**src/rtl/mips_pkg.sv**
```systemverilog
// Shared MIPS pipeline definitions: memory map constants and the IF/ID payload
// that later pipeline registers reuse.
package mips_pkg;

    localparam logic [31:0] PC_RESET  = 32'h0000_3000;
    localparam int          IM_WORDS  = 1024;
    localparam logic [31:0] NOP_INSTR = 32'h0000_0000;

    typedef struct packed {
        logic [31:0] instr;
        logic [31:0] pc;
        logic [31:0] pc4;
        logic        valid;
        logic        addr_err;
    } if_id_t;

endpackage

```
**src/rtl/if_id_reg.sv**
```systemverilog
// IF/ID pipeline register: reset and clear both load the all-zero bubble,
// and the register loads new data only when enabled.
module if_id_reg
    import mips_pkg::*;
(
    input  logic   clk,
    input  logic   reset,
    input  logic   clr,
    input  logic   en,
    input  if_id_t d,
    output if_id_t q
);

    if_id_t q_d;
    if_id_t q_q;

    // clear wins over a stalled (disabled) register
    always_comb begin
        q_d = q_q;
        if (clr) begin
            q_d = '0;
        end else if (en) begin
            q_d = d;
        end
    end

    always_ff @(posedge clk) begin
        if (reset) begin
            q_q <= '0;
        end else begin
            q_q <= q_d;
        end
    end

    assign q = q_q;

endmodule

```
**src/rtl/if_stage.sv**
```systemverilog
// Instruction-fetch stage: PC register, fetch-address checker, IF/ID register
// and a count of fetches committed into IF/ID.
module if_stage
    import mips_pkg::*;
#(
    parameter logic [31:0] PC_RESET = mips_pkg::PC_RESET,
    parameter int          IM_WORDS = mips_pkg::IM_WORDS
) (
    input  logic        clk,
    input  logic        reset,
    input  logic [31:0] npc,
    input  logic        stall,
    input  logic        clr_D,
    input  logic [31:0] imem_rdata,
    output logic [9:0]  imem_addr,
    output logic [31:0] pc_F,
    output logic [31:0] add4_F,
    output logic [31:0] instr_D,
    output logic [31:0] pc_D,
    output logic [31:0] pc4_D,
    output logic        valid_D,
    output logic        addr_err_D,
    output logic [31:0] fetch_cnt
);

    localparam logic [31:0] PC_LAST = PC_RESET + 32'(4 * IM_WORDS) - 32'd4;

    logic [31:0] pc_d, pc_q;
    logic [31:0] fetch_cnt_d, fetch_cnt_q;
    logic        bad_F;
    if_id_t      if_id_d, if_id_q;

    always_comb begin
        bad_F = (pc_q[1:0] != 2'b00) || (pc_q < PC_RESET) || (pc_q > PC_LAST);

        if_id_d.instr    = bad_F ? NOP_INSTR : imem_rdata;
        if_id_d.pc       = pc_q;
        if_id_d.pc4      = add4_F;
        if_id_d.valid    = 1'b1;
        if_id_d.addr_err = bad_F;

        // a clear still lets the PC advance, but only real commits are counted
        pc_d        = stall ? pc_q : npc;
        fetch_cnt_d = (stall || clr_D) ? fetch_cnt_q : fetch_cnt_q + 32'd1;
    end

    always_ff @(posedge clk) begin
        if (reset) begin
            pc_q        <= PC_RESET;
            fetch_cnt_q <= '0;
        end else begin
            pc_q        <= pc_d;
            fetch_cnt_q <= fetch_cnt_d;
        end
    end

    if_id_reg u_if_id_reg (
        .clk   (clk),
        .reset (reset),
        .clr   (clr_D),
        .en    (!stall),
        .d     (if_id_d),
        .q     (if_id_q)
    );

    assign pc_F       = pc_q;
    assign add4_F     = pc_q + 32'd4;
    assign imem_addr  = pc_q[11:2];
    assign fetch_cnt  = fetch_cnt_q;
    assign instr_D    = if_id_q.instr;
    assign pc_D       = if_id_q.pc;
    assign pc4_D      = if_id_q.pc4;
    assign valid_D    = if_id_q.valid;
    assign addr_err_D = if_id_q.addr_err;

endmodule

```
**config.mk**
```make
export PLATFORM = ihp-sg13g2
export DESIGN_NAME = if_stage
export DESIGN_NICKNAME = d
export VERILOG_FILES = /design/src/rtl/mips_pkg.sv /design/src/rtl/if_id_reg.sv /design/src/rtl/if_stage.sv
export SDC_FILE = /design/constraint.sdc
export NUM_CORES = 1
export LEC_CHECK = 0
export BUFFER_PORTS_ARGS = -buffer_cell sg13g2_buf_4
export CAP_MARGIN = 20
export CORE_MARGIN = 25
export CORE_UTILIZATION = 52
export CTS_CLUSTER_SIZE = 5
export DETAILED_ROUTE_END_ITERATION = 16
export PLACE_DENSITY_LB_ADDON = 0.25
export SYNTH_ARGS = -nofsm -noshare
export SYNTH_HDL_FRONTEND = slang
export SYNTH_SLANG_ARGS = --single-unit
```
**constraint.sdc**
```tcl
create_clock -name clk -period 1.9 [get_ports clk]
set_clock_uncertainty 0.2 [all_clocks]
set_input_delay 0.095 -clock clk [delete_from_list [all_inputs] [get_ports clk]]
set_output_delay 0.095 -clock clk [all_outputs]
set_load 0.01 [all_outputs]
```
======== After elaboration in Yosys (flattened, before gate mapping) ========
Index checks and enable logic that the tools add are counted.
word-level totals
  word-level logic and storage cells ...... 17
  output and inout port bits .............. 204
  input bits .............................. 68
  flip-flop bits (word level) ............. 162
cells by class
  $add $sub $neg .......................... 2
  reductions and logical operators ........ 5
  order comparisons ....................... 2
  multiplexer cells ....................... 1
operators with widths
  cell                     count
  $add A32 B1 Y32 const B  1
  $add A32 B3 Y32 const B  1
  $gt A32 B14 Y1 const B   1
  $lt A32 B14 Y1 const B   1
  $mux W32                 1
  $logic_or A1 B1 Y1       3
  $reduce_bool A2 Y1       1
  $reduce_or A2 Y1         1

======== Depth between registers and ports, before layout ========
Gate-level depths: netlist (run 1).
  word-level depth ........................ 4
  depth in mapped cells ................... 9

======== Hierarchy ========
A second synthesis (run 1) with hierarchy kept.
unflattened totals
  cells, all modules ...................... 938
  area, all modules ....................... 15,317.2 µm²
by module, submodules not included
  module     area an instance (µm²)  instances  cells each
  if_id_reg  7,874.5                 1          427
  if_stage   7,442.7                 1          511

======== Least setup slack after synthesis (run 1) ========
No wires, ideal clock.
  path type ............................... reg-to-reg
  start point ............................. register fetch_cnt_q[13], in the netlist fetch_cnt[13]
  end point ............................... register fetch_cnt_q[31], in the netlist fetch_cnt[31]
  required time ........................... 1,578 ps
  stages on the path, launching flop included .. 7
  arrival time ............................ 1,111 ps
  clock period less this slack ............ 1,433 ps
  path slack .............................. 467 ps
  cells stage by stage .................... dfrbpq_1 -> nand4_1 -> nor4_2 -> nand4_1 -> buf_2 -> nor3_2 -> mux2_1
on the way
  longest elaborated chain between the ends .. 1
ends and longest elaborated chain
  what                    line            source
  start, declared         if_stage.sv:29  logic [31:0] fetch_cnt_d, fetch_cnt_q;
  start signal, assigned  if_stage.sv:53  fetch_cnt_q <= fetch_cnt_d;
  $add A32 B1 Y32         if_stage.sv:44  fetch_cnt_d = (stall || clr_D) ? fetch_cnt_q : fetch_cnt_q + 32'd1;
No other way between the ends.
A chain may end at the register's enable or synchronous reset.

==> flow_summary_export.csv, run 1 <==
group,metric,value,unit
outcome,status,"finished, violations left",
outcome,violations,"fanout limit, setup timing",
sta,fmax,514,MHz
yosys,ys_top_cells_by_count,"dfrbpq_1 (160), nand2_1 (151), buf_1 (127)",
sta,drv_fanout,1,
placed_design,portBuffers,271,
sta,rsz0062_at_grt,"true",
yosys,yosysTopAreaCellShare,55.1,%
power,finalPower,9.06,mW
final_layout,layout.cells.non_filler,1422,
power,clkPwrFrac,40.5,%
critical_path,critPathRequiredTime,1.95,ns
global_route,grt_pass1_wl,63.5,mm
yosys,synth-seq-area-share,55.1,%
sta,hold_violations,0,
global_route,grt_usage,12.5,%
global_route,grt_max_degree,17,
critical_path,slowest_delay,0.43,ns
yosys,synth_cell_types,31,
cts,cts.clk_slew.worst_paths,0.03,ns
sta,period_share,102,%
detailed_routing,wl_per_cell,32.1,µm
sta,setup_tns,-0.0699,ns
yosys,syn_avg_cell_area,16.2,µm²
cts,cts.sinks,160,
detailed_routing,wl_metal2,24.9,mm
critical_path,path_delay_family,"buffers and inverters",
placed_design,dp_hpwl,30.6,mm
detailed_routing,wl_metal3,17.9,mm
critical_path,startpoint_type,"primary input",
critical_path,worstPathArrival,1.99,ns
yosys,synthTopCellsByArea,"dfrbpq_1 (55%), nand2_1 (7.7%), buf_1 (6.5%), a21oi_1 (5.8%), nor2_1 (4.2%)",
cts,cts_max_path_buffers,3,
floorplan,dieArea,46400,µm²
sta,relSlewSlack,86.0,%
floorplan,core,26800,µm²
power,intPower,7.49,mW
critical_path,slowest_stage,"dlygate4sd3_1",
yosys,yosys_warnings,1,
yosys,syn_inst,877,
critical_path,cp-startpoint,"stall",
final_layout,nFillCells,968,
sta,layout_min_cycle_time,1.95,ns
critical_path,worst-path-max-fanout,8,
critical_path,ff2ff_setup_slack,0.20,ns
placed_design,post-place-cells,1247,
critical_path,crit_type,"primary input to flip-flop",
cts,cts_tree,"built",
global_route,antenna_found_initial,0,
global_route,grt.overflow.total,0,
sta,worst_slack,-0.0462,ns
critical_path,reg2regPathDepth,7,
floorplan,tap_cells,0,
floorplan,die-width,215,µm
detailed_routing,viasPerCell,5.75,
detailed_routing,drt_wl_total,45.7,mm
sta,tightest_slew,0.351,ns
yosys,synth_flop_cell,"dfrbpq_1",
final_layout,antenna_cells,0,
final_layout,multi_input_area,5100,µm²
critical_path,rr_endpoint,"u_if_id_reg.q[69]$_SDFFE_PP0N_",
power,leakagePower,505,nW
power,sw_frac_of_total,17.3,%
cts,cts_made_buffers,49,
critical_path,timing.rr.start,"pc_F[25]$_SDFFE_PP0N_",
power,seq_power_share,51.8,%
detailed_routing,drc,0,
flow_run,maxCapViolCount,0,
detailed_routing,ant_nets,0,
floorplan,rows,43,
hold_path,hold_class,"primary input to flip-flop",
floorplan,start_util,53.2,%
hold_path,holdPathStages,4,
sta,final_max_slew_viol_count,0,
placed_design,dp_slack,0.185,ns
cts,cts_max_level,5,
power,powerDensity,410,nW/µm²
floorplan,die_h,215,µm
yosys,synth-seq-cells,160,
critical_path,crit_chain,"dlygate4sd3_1, buf_4, buf_1, buf_1, buf_1, buf_1, nand2_1, a21oi_1, dlygate4sd3_1",
power,p_switching,1.57,mW
yosys,synth_area,14200,µm²
critical_path,endpoint,"pc_F[0]$_SDFFE_PP0N_",
cts,clkLatencyLatePin,0.37,ns
final_layout,syn_to_final_growth,55.1,%
power,p_comb_share,7.7,%
floorplan,pin_count,272,
critical_path,cpMostUsedCell,"buf_1",
global_route,grt_pass1_vias,7969,
critical_path,cp.depth,9,
detailed_routing,num_vias,8172,
critical_path,crit_path_end_kind,"flip-flop",
power,ir_drop,8770,µV
detailed_routing,dr.first_iter.drc_count,651,
sta,setup_viol,2,
yosys,synth_most_common_cell,"dfrbpq_1",
cts,root_buffer,"buf_8",
final_layout,drive_gt1_share,26.0,%
detailed_routing,wl_metal4,2.97,mm
final_layout,layout.nets,1492,
detailed_routing,drtPass1Iterations,4,
placed_design,routabilityCongestion,0.573,
critical_path,worst-path-buf-inv,7,
yosys,yosysTopAreaCell,"dfrbpq_1",
final_layout,area.sequential,7860,µm²
logic make-up after synthesis:
group                  count (synthesis)  share of synthesized area (%)
XOR/XNOR                              57                           5.81
flip-flops                           160                           55.1
multiplexers                           1                          0.127
AO/OA/AOI/OAI                        149                           9.92
buffers and inverters                178                           9.72
AND/OR/NAND/NOR                      331                           19.3
other                                  1                         0.0510
per-stage QoR:
stage          hold WS, ns  utilization, %  cell area, µm²
2_1_floorplan      0.00937               -           15400
3_3_place_gp        0.0763            70.1           18800
3_5_place_dp        0.0789            70.1           18800
6_report            0.0920            82.5           22100
4_1_cts             0.0724            81.1           21700
5_1_grt             0.0759            82.5           22100
worst min path at each step:
stage | startpoint | to | slack, ns
after floorplan | npc[31] | pc_F[31]$_SDFFE_PP0N_ | 0.009
after global placement | npc[15] | pc_F[15]$_SDFFE_PP0N_ | 0.08
after detailed placement | npc[10] | pc_F[10]$_SDFFE_PP0N_ | 0.08
after CTS | imem_rdata[21] | u_if_id_reg.q[87]$_SDFFE_PP0N_ | 0.07
after global routing | npc[24] | pc_F[24]$_SDFFE_PP0N_ | 0.08
final | npc[26] | pc_F[26]$_SDFFE_PP0N_ | 0.09
routing by layer:
metal / vias to the layer above / part of all wire (%) / track usage, %
Metal1: 3880 / - / -
Metal3: 358 / 39 / 17.3
Metal2: 3934 / 54 / 33.7
Metal5: - / 0 / 0
Metal4: 0 / 6.5 / 0.716
cell type report:
| type | instances | share of cell area [%] |
|---|---|---|
| timing repair buffer | 487 | 28.5 |
| sequential | 160 | 35.6 |
| inverter | 28 | 0.699 |
| multi-input combinational | 538 | 23.1 |
| tie | 160 | 5.26 |
| clock buffer | 49 | 6.81 |
tightest hold or removal path: cells and delay by family:
kind / cells / cell delay, ns
AO/OA/AOI/OAI: 1 / 0.05
AND/OR/NAND/NOR: 1 / 0.04
buffers and inverters: 2 / 0.44
placed cells by master, fill, tap and decap left out, drive strengths merged:
cell type and instances:
and3 4, mux2 1, and4 4, a22oi 32
nand2 151, nor2 83, xnor2 31, or3 5
and2 8, nor4 13, nand4 19, a21o 1
or2 4, nor2b 1, tiehi 160, a21oi 91
dfrbpq 160, nand3 20, buf 459, inv 28
nand2b 3, o21ai 25, dlygate4sd3 77, or4 3
xor2 26, nor3 13
repair_timing:
action,in CTS,in global routing
setup buffers,13,36
hold buffers,77,0
endpoints found under the hold margin,94,0
setup endpoints to repair,17,23
gates resized for setup,17,22
pin swaps,9,22
flip-flops by register name (all words and copies together) (netlist names):
| signal | count |
|---|---|
| u_if_id_reg.q | 96 |
| fetch_cnt | 32 |
| pc_F | 32 |
power by group through the flow:
| stage | Sequential, mW | Combinational, mW | Clock, mW |
|---|---|---|---|
| CTS | 4.70 | 0.641 | 3.64 |
| global placement | 4.73 | 0.521 | 0 |
| floorplan | 4.71 | 0.259 | 0 |
| finish | 4.70 | 0.694 | 3.67 |
| global route | 4.70 | 0.743 | 3.82 |
| detailed placement | 4.73 | 0.526 | 0 |
(Power assumes the default switching activity.)
==> run 2: changes to the inputs <==
--- a/config.mk
+++ b/config.mk
@@ -8,7 +8,7 @@
 export BUFFER_PORTS_ARGS = -buffer_cell sg13g2_buf_4
 export CAP_MARGIN = 20
 export CORE_MARGIN = 25
-export CORE_UTILIZATION = 52
+export CORE_UTILIZATION = 47
 export CTS_CLUSTER_SIZE = 5
 export DETAILED_ROUTE_END_ITERATION = 16
 export PLACE_DENSITY_LB_ADDON = 0.25
==> constraint.sdc (replaced) <==
create_clock -name clk -period 1.6 [get_ports clk]
set_clock_uncertainty 0.2 [all_clocks]
set_input_delay 0.08 -clock clk [delete_from_list [all_inputs] [get_ports clk]]
set_output_delay 0.08 -clock clk [all_outputs]
set_load 0.01 [all_outputs]
==> flow_summary_export.csv, run 2 (synthesis results as in run 1) <==
group,metric,value,unit
floorplan,rows,45,
power,p_comb_share,8.1,%
power,clkPwrFrac,40.2,%
hold_path,hold_class,"primary input to flip-flop",
final_layout,multi_input_area,5210,µm²
power,finalPower,10.8,mW
critical_path,crit_path_end_kind,"output pin",
global_route,grt_pass1_wl,63.5,mm
cts,cts_made_buffers,49,
detailed_routing,wl_metal2,23.8,mm
sta,period_share,116,%
final_layout,largest_reg_flops,96,
critical_path,cp-startpoint,"pc_F[5]$_SDFFE_PP0N_",
critical_path,crit_chain,"nand4_1, buf_2, or3_1, buf_8, or4_1, xor2_1, inv_1, buf_4",
final_layout,area.sequential,7850,µm²
placed_design,dp_hpwl,30.8,mm
power,ir_drop,6640,µV
final_layout,layout_commonest_cell,"buf_4",
floorplan,tap_cells,0,
final_layout,nFillCells,1172,
detailed_routing,wl_per_cell,29.1,µm
critical_path,crit_type,"flip-flop to output pin",
cts,cts.sinks,160,
final_layout,layout.nets,1558,
sta,hold_violations,0,
sta,setup_tns,-4.59,ns
critical_path,path_delay_family,"simple AND/OR/NAND/NOR gates",
final_layout,drive_gt1_share,27.7,%
cts,clkLatencyLatePin,0.37,ns
power,p_switching,1.83,mW
floorplan,die-width,224,µm
critical_path,worst-path-buf-inv,4,
global_route,grt_usage,11.2,%
final_layout,syn_to_final_growth,61.1,%
critical_path,slowest_stage,"dfrbpq_2",
sta,layout_min_cycle_time,1.85,ns
power,seq_power_share,51.7,%
detailed_routing,dr.first_iter.drc_count,572,
sta,drv_fanout,1,
outcome,violations,"fanout limit, setup timing",
floorplan,dieArea,50200,µm²
critical_path,critPathRequiredTime,1.32,ns
detailed_routing,top_layer_used,"Metal5",
sta,worst_slack,-0.252,ns
detailed_routing,wl_metal4,1.96,mm
power,intPower,8.93,mW
flow_run,maxCapViolCount,0,
power,sw_frac_of_total,17.0,%
global_route,grt.overflow.total,0,
floorplan,start_util,48.3,%
critical_path,worstPathArrival,1.57,ns
critical_path,slowest_delay,0.19,ns
detailed_routing,drc,0,
final_layout,design_area,22900,µm²
detailed_routing,drt_wl_total,43.3,mm
detailed_routing,viasPerCell,5.41,
detailed_routing,ant_nets,0,
detailed_routing,wl_metal3,17.5,mm
sta,tightest_slew,0.254,ns
power,leakagePower,627,nW
global_route,grt_max_degree,17,
global_route,antenna_found_initial,0,
critical_path,endpoint,"add4_F[22]",
critical_path,cp.depth,8,
sta,setup_viol,24,
placed_design,routabilityCongestion,0.582,
outcome,status,"finished, violations left",
floorplan,pin_count,272,
cts,cts_max_level,5,
cts,cts.clk_slew.worst_paths,0.03,ns
critical_path,worst-path-max-fanout,8,
sta,final_max_slew_viol_count,0,
placed_design,placedInstanceArea,19000,µm²
critical_path,timing.rr.start,"pc_F[11]$_SDFFE_PP0N_",
critical_path,startpoint_type,"flip-flop",
critical_path,rr_endpoint,"u_if_id_reg.q[32]$_SDFFE_PP0N_",
sta,relSlewSlack,89.9,%
global_route,grt_pass1_vias,8111,
sta,fmax,540,MHz
detailed_routing,drtPass1Iterations,5,
placed_design,post-place-cells,1277,
critical_path,reg2regPathDepth,12,
floorplan,die_h,224,µm
critical_path,ff2ff_setup_slack,-0.22,ns
placed_design,portBuffers,271,
final_layout,final_cell_mix,"buf_4 (274), tiehi (160), dfrbpq_1 (151)",
floorplan,core,29500,µm²
detailed_routing,num_vias,8053,
final_layout,antenna_cells,0,
power,powerDensity,470,nW/µm²
cts,cts_max_path_buffers,3,
final_layout,layout.cells.non_filler,1488,
cts,root_buffer,"buf_8",
sta,rsz0062_at_grt,"true",
cts,cts_tree,"built",
## run 2: cell types whose count changed in the layout (fill, tap and decap cells not counted), moves of 5 or more
cell	delta
buf_2	+26
dfrbpq_2	-5
dfrbpq_1	+5
dlygate4sd3_1	+17
buf_1	+18
a21oi_2	+6
a21oi_1	-6
## run 2: cell type report
cell class	instances	share of cell area, %
Tie cell	160	5.06
Clock buffer	49	6.56
Sequential cell	160	34.3
Multi-Input combinational cell	538	22.7
Timing Repair Buffer	553	30.7
Inverter	28	0.696
## run 2: power groups by stage
| stage | registers, mW | logic [mW] | clock network [mW] |
|---|---|---|---|
| after floorplan | 5.60 | 0.308 | 0 |
| after global placement | 5.60 | 0.652 | 0 |
| after detailed placement | 5.60 | 0.659 | 0 |
| after CTS | 5.56 | 0.837 | 4.32 |
| after global routing | 5.57 | 0.942 | 4.51 |
| final | 5.56 | 0.872 | 4.33 |
## run 2: worst min path at each step
stage,from,endpoint,slack [ns],cells after the start
floorplan,npc[31],pc_F[31]$_SDFFE_PP0N_,-0.006,2
global placement,npc[27],pc_F[27]$_SDFFE_PP0N_,0.06,3
detailed placement,npc[1],pc_F[1]$_SDFFE_PP0N_,0.06,3
CTS,stall,u_if_id_reg.q[78]$_SDFFE_PP0N_,0.004,7
global route,stall,u_if_id_reg.q[75]$_SDFFE_PP0N_,0.05,7
finish,stall,u_if_id_reg.q[75]$_SDFFE_PP0N_,0.04,7
## run 2: metal layers
metal / track usage, % / vias up
Metal5: 0 / -
Metal3: 15.9 / 268
Metal1: - / 4021
Metal4: 0.644 / 2
Metal2: 29.7 / 3762
## run 2: stage by stage
step           hold WS, ns  setup WS, ns  util, %
3_5_place_dp        0.0626        0.0116     64.6
2_1_floorplan     -0.00563         0.167        -
4_1_cts            0.00393        -0.232     77.0
5_1_grt             0.0543        -0.393     77.8
3_3_place_gp        0.0616        0.0603     64.6
6_report            0.0364        -0.252     77.8
## run 2: timing repair
| action | CTS | global route |
|---|---|---|
| gates resized for setup | 35 | 41 |
| hold buffers | 95 | 0 |
| pin swaps | 24 | 26 |
| endpoints found under the hold margin | 88 | 0 |
| setup buffers | 56 | 28 |
| setup endpoints to repair | 22 | 88 |
## run 2: tightest hold or removal path, cell delays in order
cell,delay [ns]
buf_4,0.10
nor4_1,0.06
nand4_1,0.08
nor3_2,0.05
buf_8,0.09
a22oi_1,0.06
nor2_1,0.05
==> run 3: changes to the inputs <==
--- a/config.mk
+++ b/config.mk
@@ -7,11 +7,14 @@
 export LEC_CHECK = 0
 export BUFFER_PORTS_ARGS = -buffer_cell sg13g2_buf_4
 export CAP_MARGIN = 20
+export CELL_PAD_IN_SITES_DETAIL_PLACEMENT = 1
+export CELL_PAD_IN_SITES_GLOBAL_PLACEMENT = 1
 export CORE_MARGIN = 25
-export CORE_UTILIZATION = 47
+export CORE_UTILIZATION = 36
 export CTS_CLUSTER_SIZE = 5
 export DETAILED_ROUTE_END_ITERATION = 16
 export PLACE_DENSITY_LB_ADDON = 0.25
 export SYNTH_ARGS = -nofsm -noshare
 export SYNTH_HDL_FRONTEND = slang
 export SYNTH_SLANG_ARGS = --single-unit
+export TNS_END_PERCENT = 5
==> flow_summary_export.csv, run 3 (synthesis results as in run 1) <==
group,metric,value,unit
placed_design,portBuffers,271,
sta,worst_slack,-0.207,ns
power,leakagePower,1090,nW
critical_path,crit_path_end_kind,"output pin",
final_layout,layout.nets,1499,
sta,setup_tns,-2.89,ns
outcome,violations,"fanout limit, setup timing",
flow_run,maxCapViolCount,0,
cts,root_buffer,"buf_8",
power,p_comb_share,7.7,%
detailed_routing,wl_per_cell,31.3,µm
sta,layout_min_cycle_time,1.81,ns
critical_path,slowest_stage,"dfrbpq_1",
critical_path,crit_chain,"nand4_1, buf_2, or3_1, buf_8, or4_1, xor2_1, inv_2, buf_8",
global_route,grt_max_degree,17,
sta,drv_fanout,1,
critical_path,slowest_delay,0.18,ns
power,seq_power_share,51.9,%
sta,tightest_slew,0.508,ns
detailed_routing,num_vias,7518,
critical_path,startpoint_type,"flip-flop",
final_layout,syn_to_final_growth,56.5,%
cts,clkLatencyLatePin,0.38,ns
cts,cts_max_path_buffers,3,
final_layout,final_cell_mix,"buf_4 (274), tiehi (160), nand2_1 (150), dfrbpq_1 (150), buf_1 (106)",
cts,cts_max_level,5,
final_layout,design_area,22300,µm²
power,clkPwrFrac,40.3,%
final_layout,layout_commonest_cell,"buf_4",
sta,fmax,553,MHz
critical_path,worst-path-buf-inv,4,
final_layout,antenna_cells,0,
placed_design,routabilityCongestion,0.566,
critical_path,path_delay_family,"simple AND/OR/NAND/NOR gates",
cts,cts_made_buffers,49,
global_route,grt.overflow.total,0,
detailed_routing,drt_wl_total,44.7,mm
power,sw_frac_of_total,16.9,%
floorplan,dieArea,61900,µm²
detailed_routing,wl_metal4,840,µm
floorplan,die-width,249,µm
detailed_routing,wl_metal2,24.9,mm
sta,rsz0062_at_grt,"true",
detailed_routing,drtPass1Iterations,4,
cts,cts.sinks,160,
power,ir_drop,13700,µV
critical_path,crit_type,"flip-flop to output pin",
global_route,antenna_found_initial,0,
detailed_routing,wl_metal3,19.0,mm
sta,period_share,113,%
floorplan,rows,52,
floorplan,die_h,249,µm
critical_path,critPathRequiredTime,1.32,ns
final_layout,drive_gt1_share,27.8,%
global_route,grt_pass1_vias,8273,
detailed_routing,ant_nets,0,
detailed_routing,dr.first_iter.drc_count,378,
final_layout,largest_reg_flops,96,
floorplan,tap_cells,0,
placed_design,dp_hpwl,34.5,mm
floorplan,pin_count,272,
sta,setup_viol,21,
detailed_routing,drc,0,
sta,hold_violations,0,
floorplan,core,39000,µm²
power,p_switching,1.82,mW
sta,final_max_slew_viol_count,0,
power,intPower,8.90,mW
cts,cts.clk_slew.worst_paths,0.03,ns
detailed_routing,viasPerCell,5.26,
cts,cts_tree,"built",
placed_design,placedInstanceArea,19100,µm²
global_route,grt_pass1_wl,65.8,mm
critical_path,cpMostUsedCell,"buf_8",
sta,relSlewSlack,79.8,%
hold_path,hold_class,"primary input to flip-flop",
outcome,status,"finished, violations left",
critical_path,worstPathArrival,1.53,ns
power,powerDensity,481,nW/µm²
global_route,grt_usage,9.46,%
critical_path,worst-path-max-fanout,8,
floorplan,start_util,36.5,%
## run 3: what timing repair did
action,4_1_cts,5_1_grt
endpoints found under the hold margin,93,0
setup buffers,13,7
cloned,0,0
pin swaps,18,18
endpoints found under the setup margin,23,52
gates resized for setup,32,19
hold buffers,76,0
## run 3: worst min-delay path, delay by kind of cell
| family | cells | cell delay (ns) |
|---|---|---|
| AND/OR/NAND/NOR | 4 | 0.26 |
| buffers and inverters | 2 | 0.18 |
## run 3: final timing paths
kind                            slack (ns)                        endpoint  cells after the start                           start
worst max register to register        0.06  u_if_id_reg.q[24]$_SDFFE_PP0N_                      9            pc_F[8]$_SDFFE_PP0N_
worst max-delay path                 -0.21                      add4_F[22]                      8            pc_F[8]$_SDFFE_PP0N_
worst min-delay path                  0.01   u_if_id_reg.q[0]$_SDFFE_PP0N_                      6                           stall
worst min register to register        0.10  u_if_id_reg.q[47]$_SDFFE_PP0N_                      2  u_if_id_reg.q[47]$_SDFFE_PP0N_
## run 3: cell type report
class | count | area (µm²)
clock buffers | 49 | 1500
tie cells | 160 | 1160
repair buffers | 494 | 6430
fillers | 2553 | 16700
inverters | 28 | 156
multi-input cells | 538 | 5160
flip-flops and latches | 160 | 7860
## run 3: through the flow
stage / worst slack (ns) / instances / util (%) / hold WS (ns) / power [mW]
finish: -0.207 / 1429 / 57.1 / 0.0114 / 10.7
global route: -0.335 / 1429 / 57.1 / 0.00411 / 11.0
CTS: -0.234 / 1422 / 56.8 / 0.0233 / 10.8
detailed placement: 0.0341 / 1284 / 49.1 / 0.0579 / 6.29
global placement: 0.0904 / 1282 / 49.1 / 0.0600 / 6.28
floorplan: 0.167 / 1036 / - / -0.00563 / 5.91
## run 3: per-layer routing
| layer | part of all wire (%) | track usage (%) |
|---|---|---|
| Metal4 | 1.9 | 0.238 |
| Metal5 | 0 | 0 |
| Metal3 | 42 | 14.4 |
| Metal2 | 56 | 24.3 |
## run 3: power by group through the flow
stage	registers, mW	clock network [mW]	logic [mW]
floorplan	5.60	0	0.308
finish	5.56	4.32	0.830
CTS	5.56	4.37	0.818
global route	5.57	4.56	0.909
global placement	5.60	0	0.678
detailed placement	5.60	0	0.685
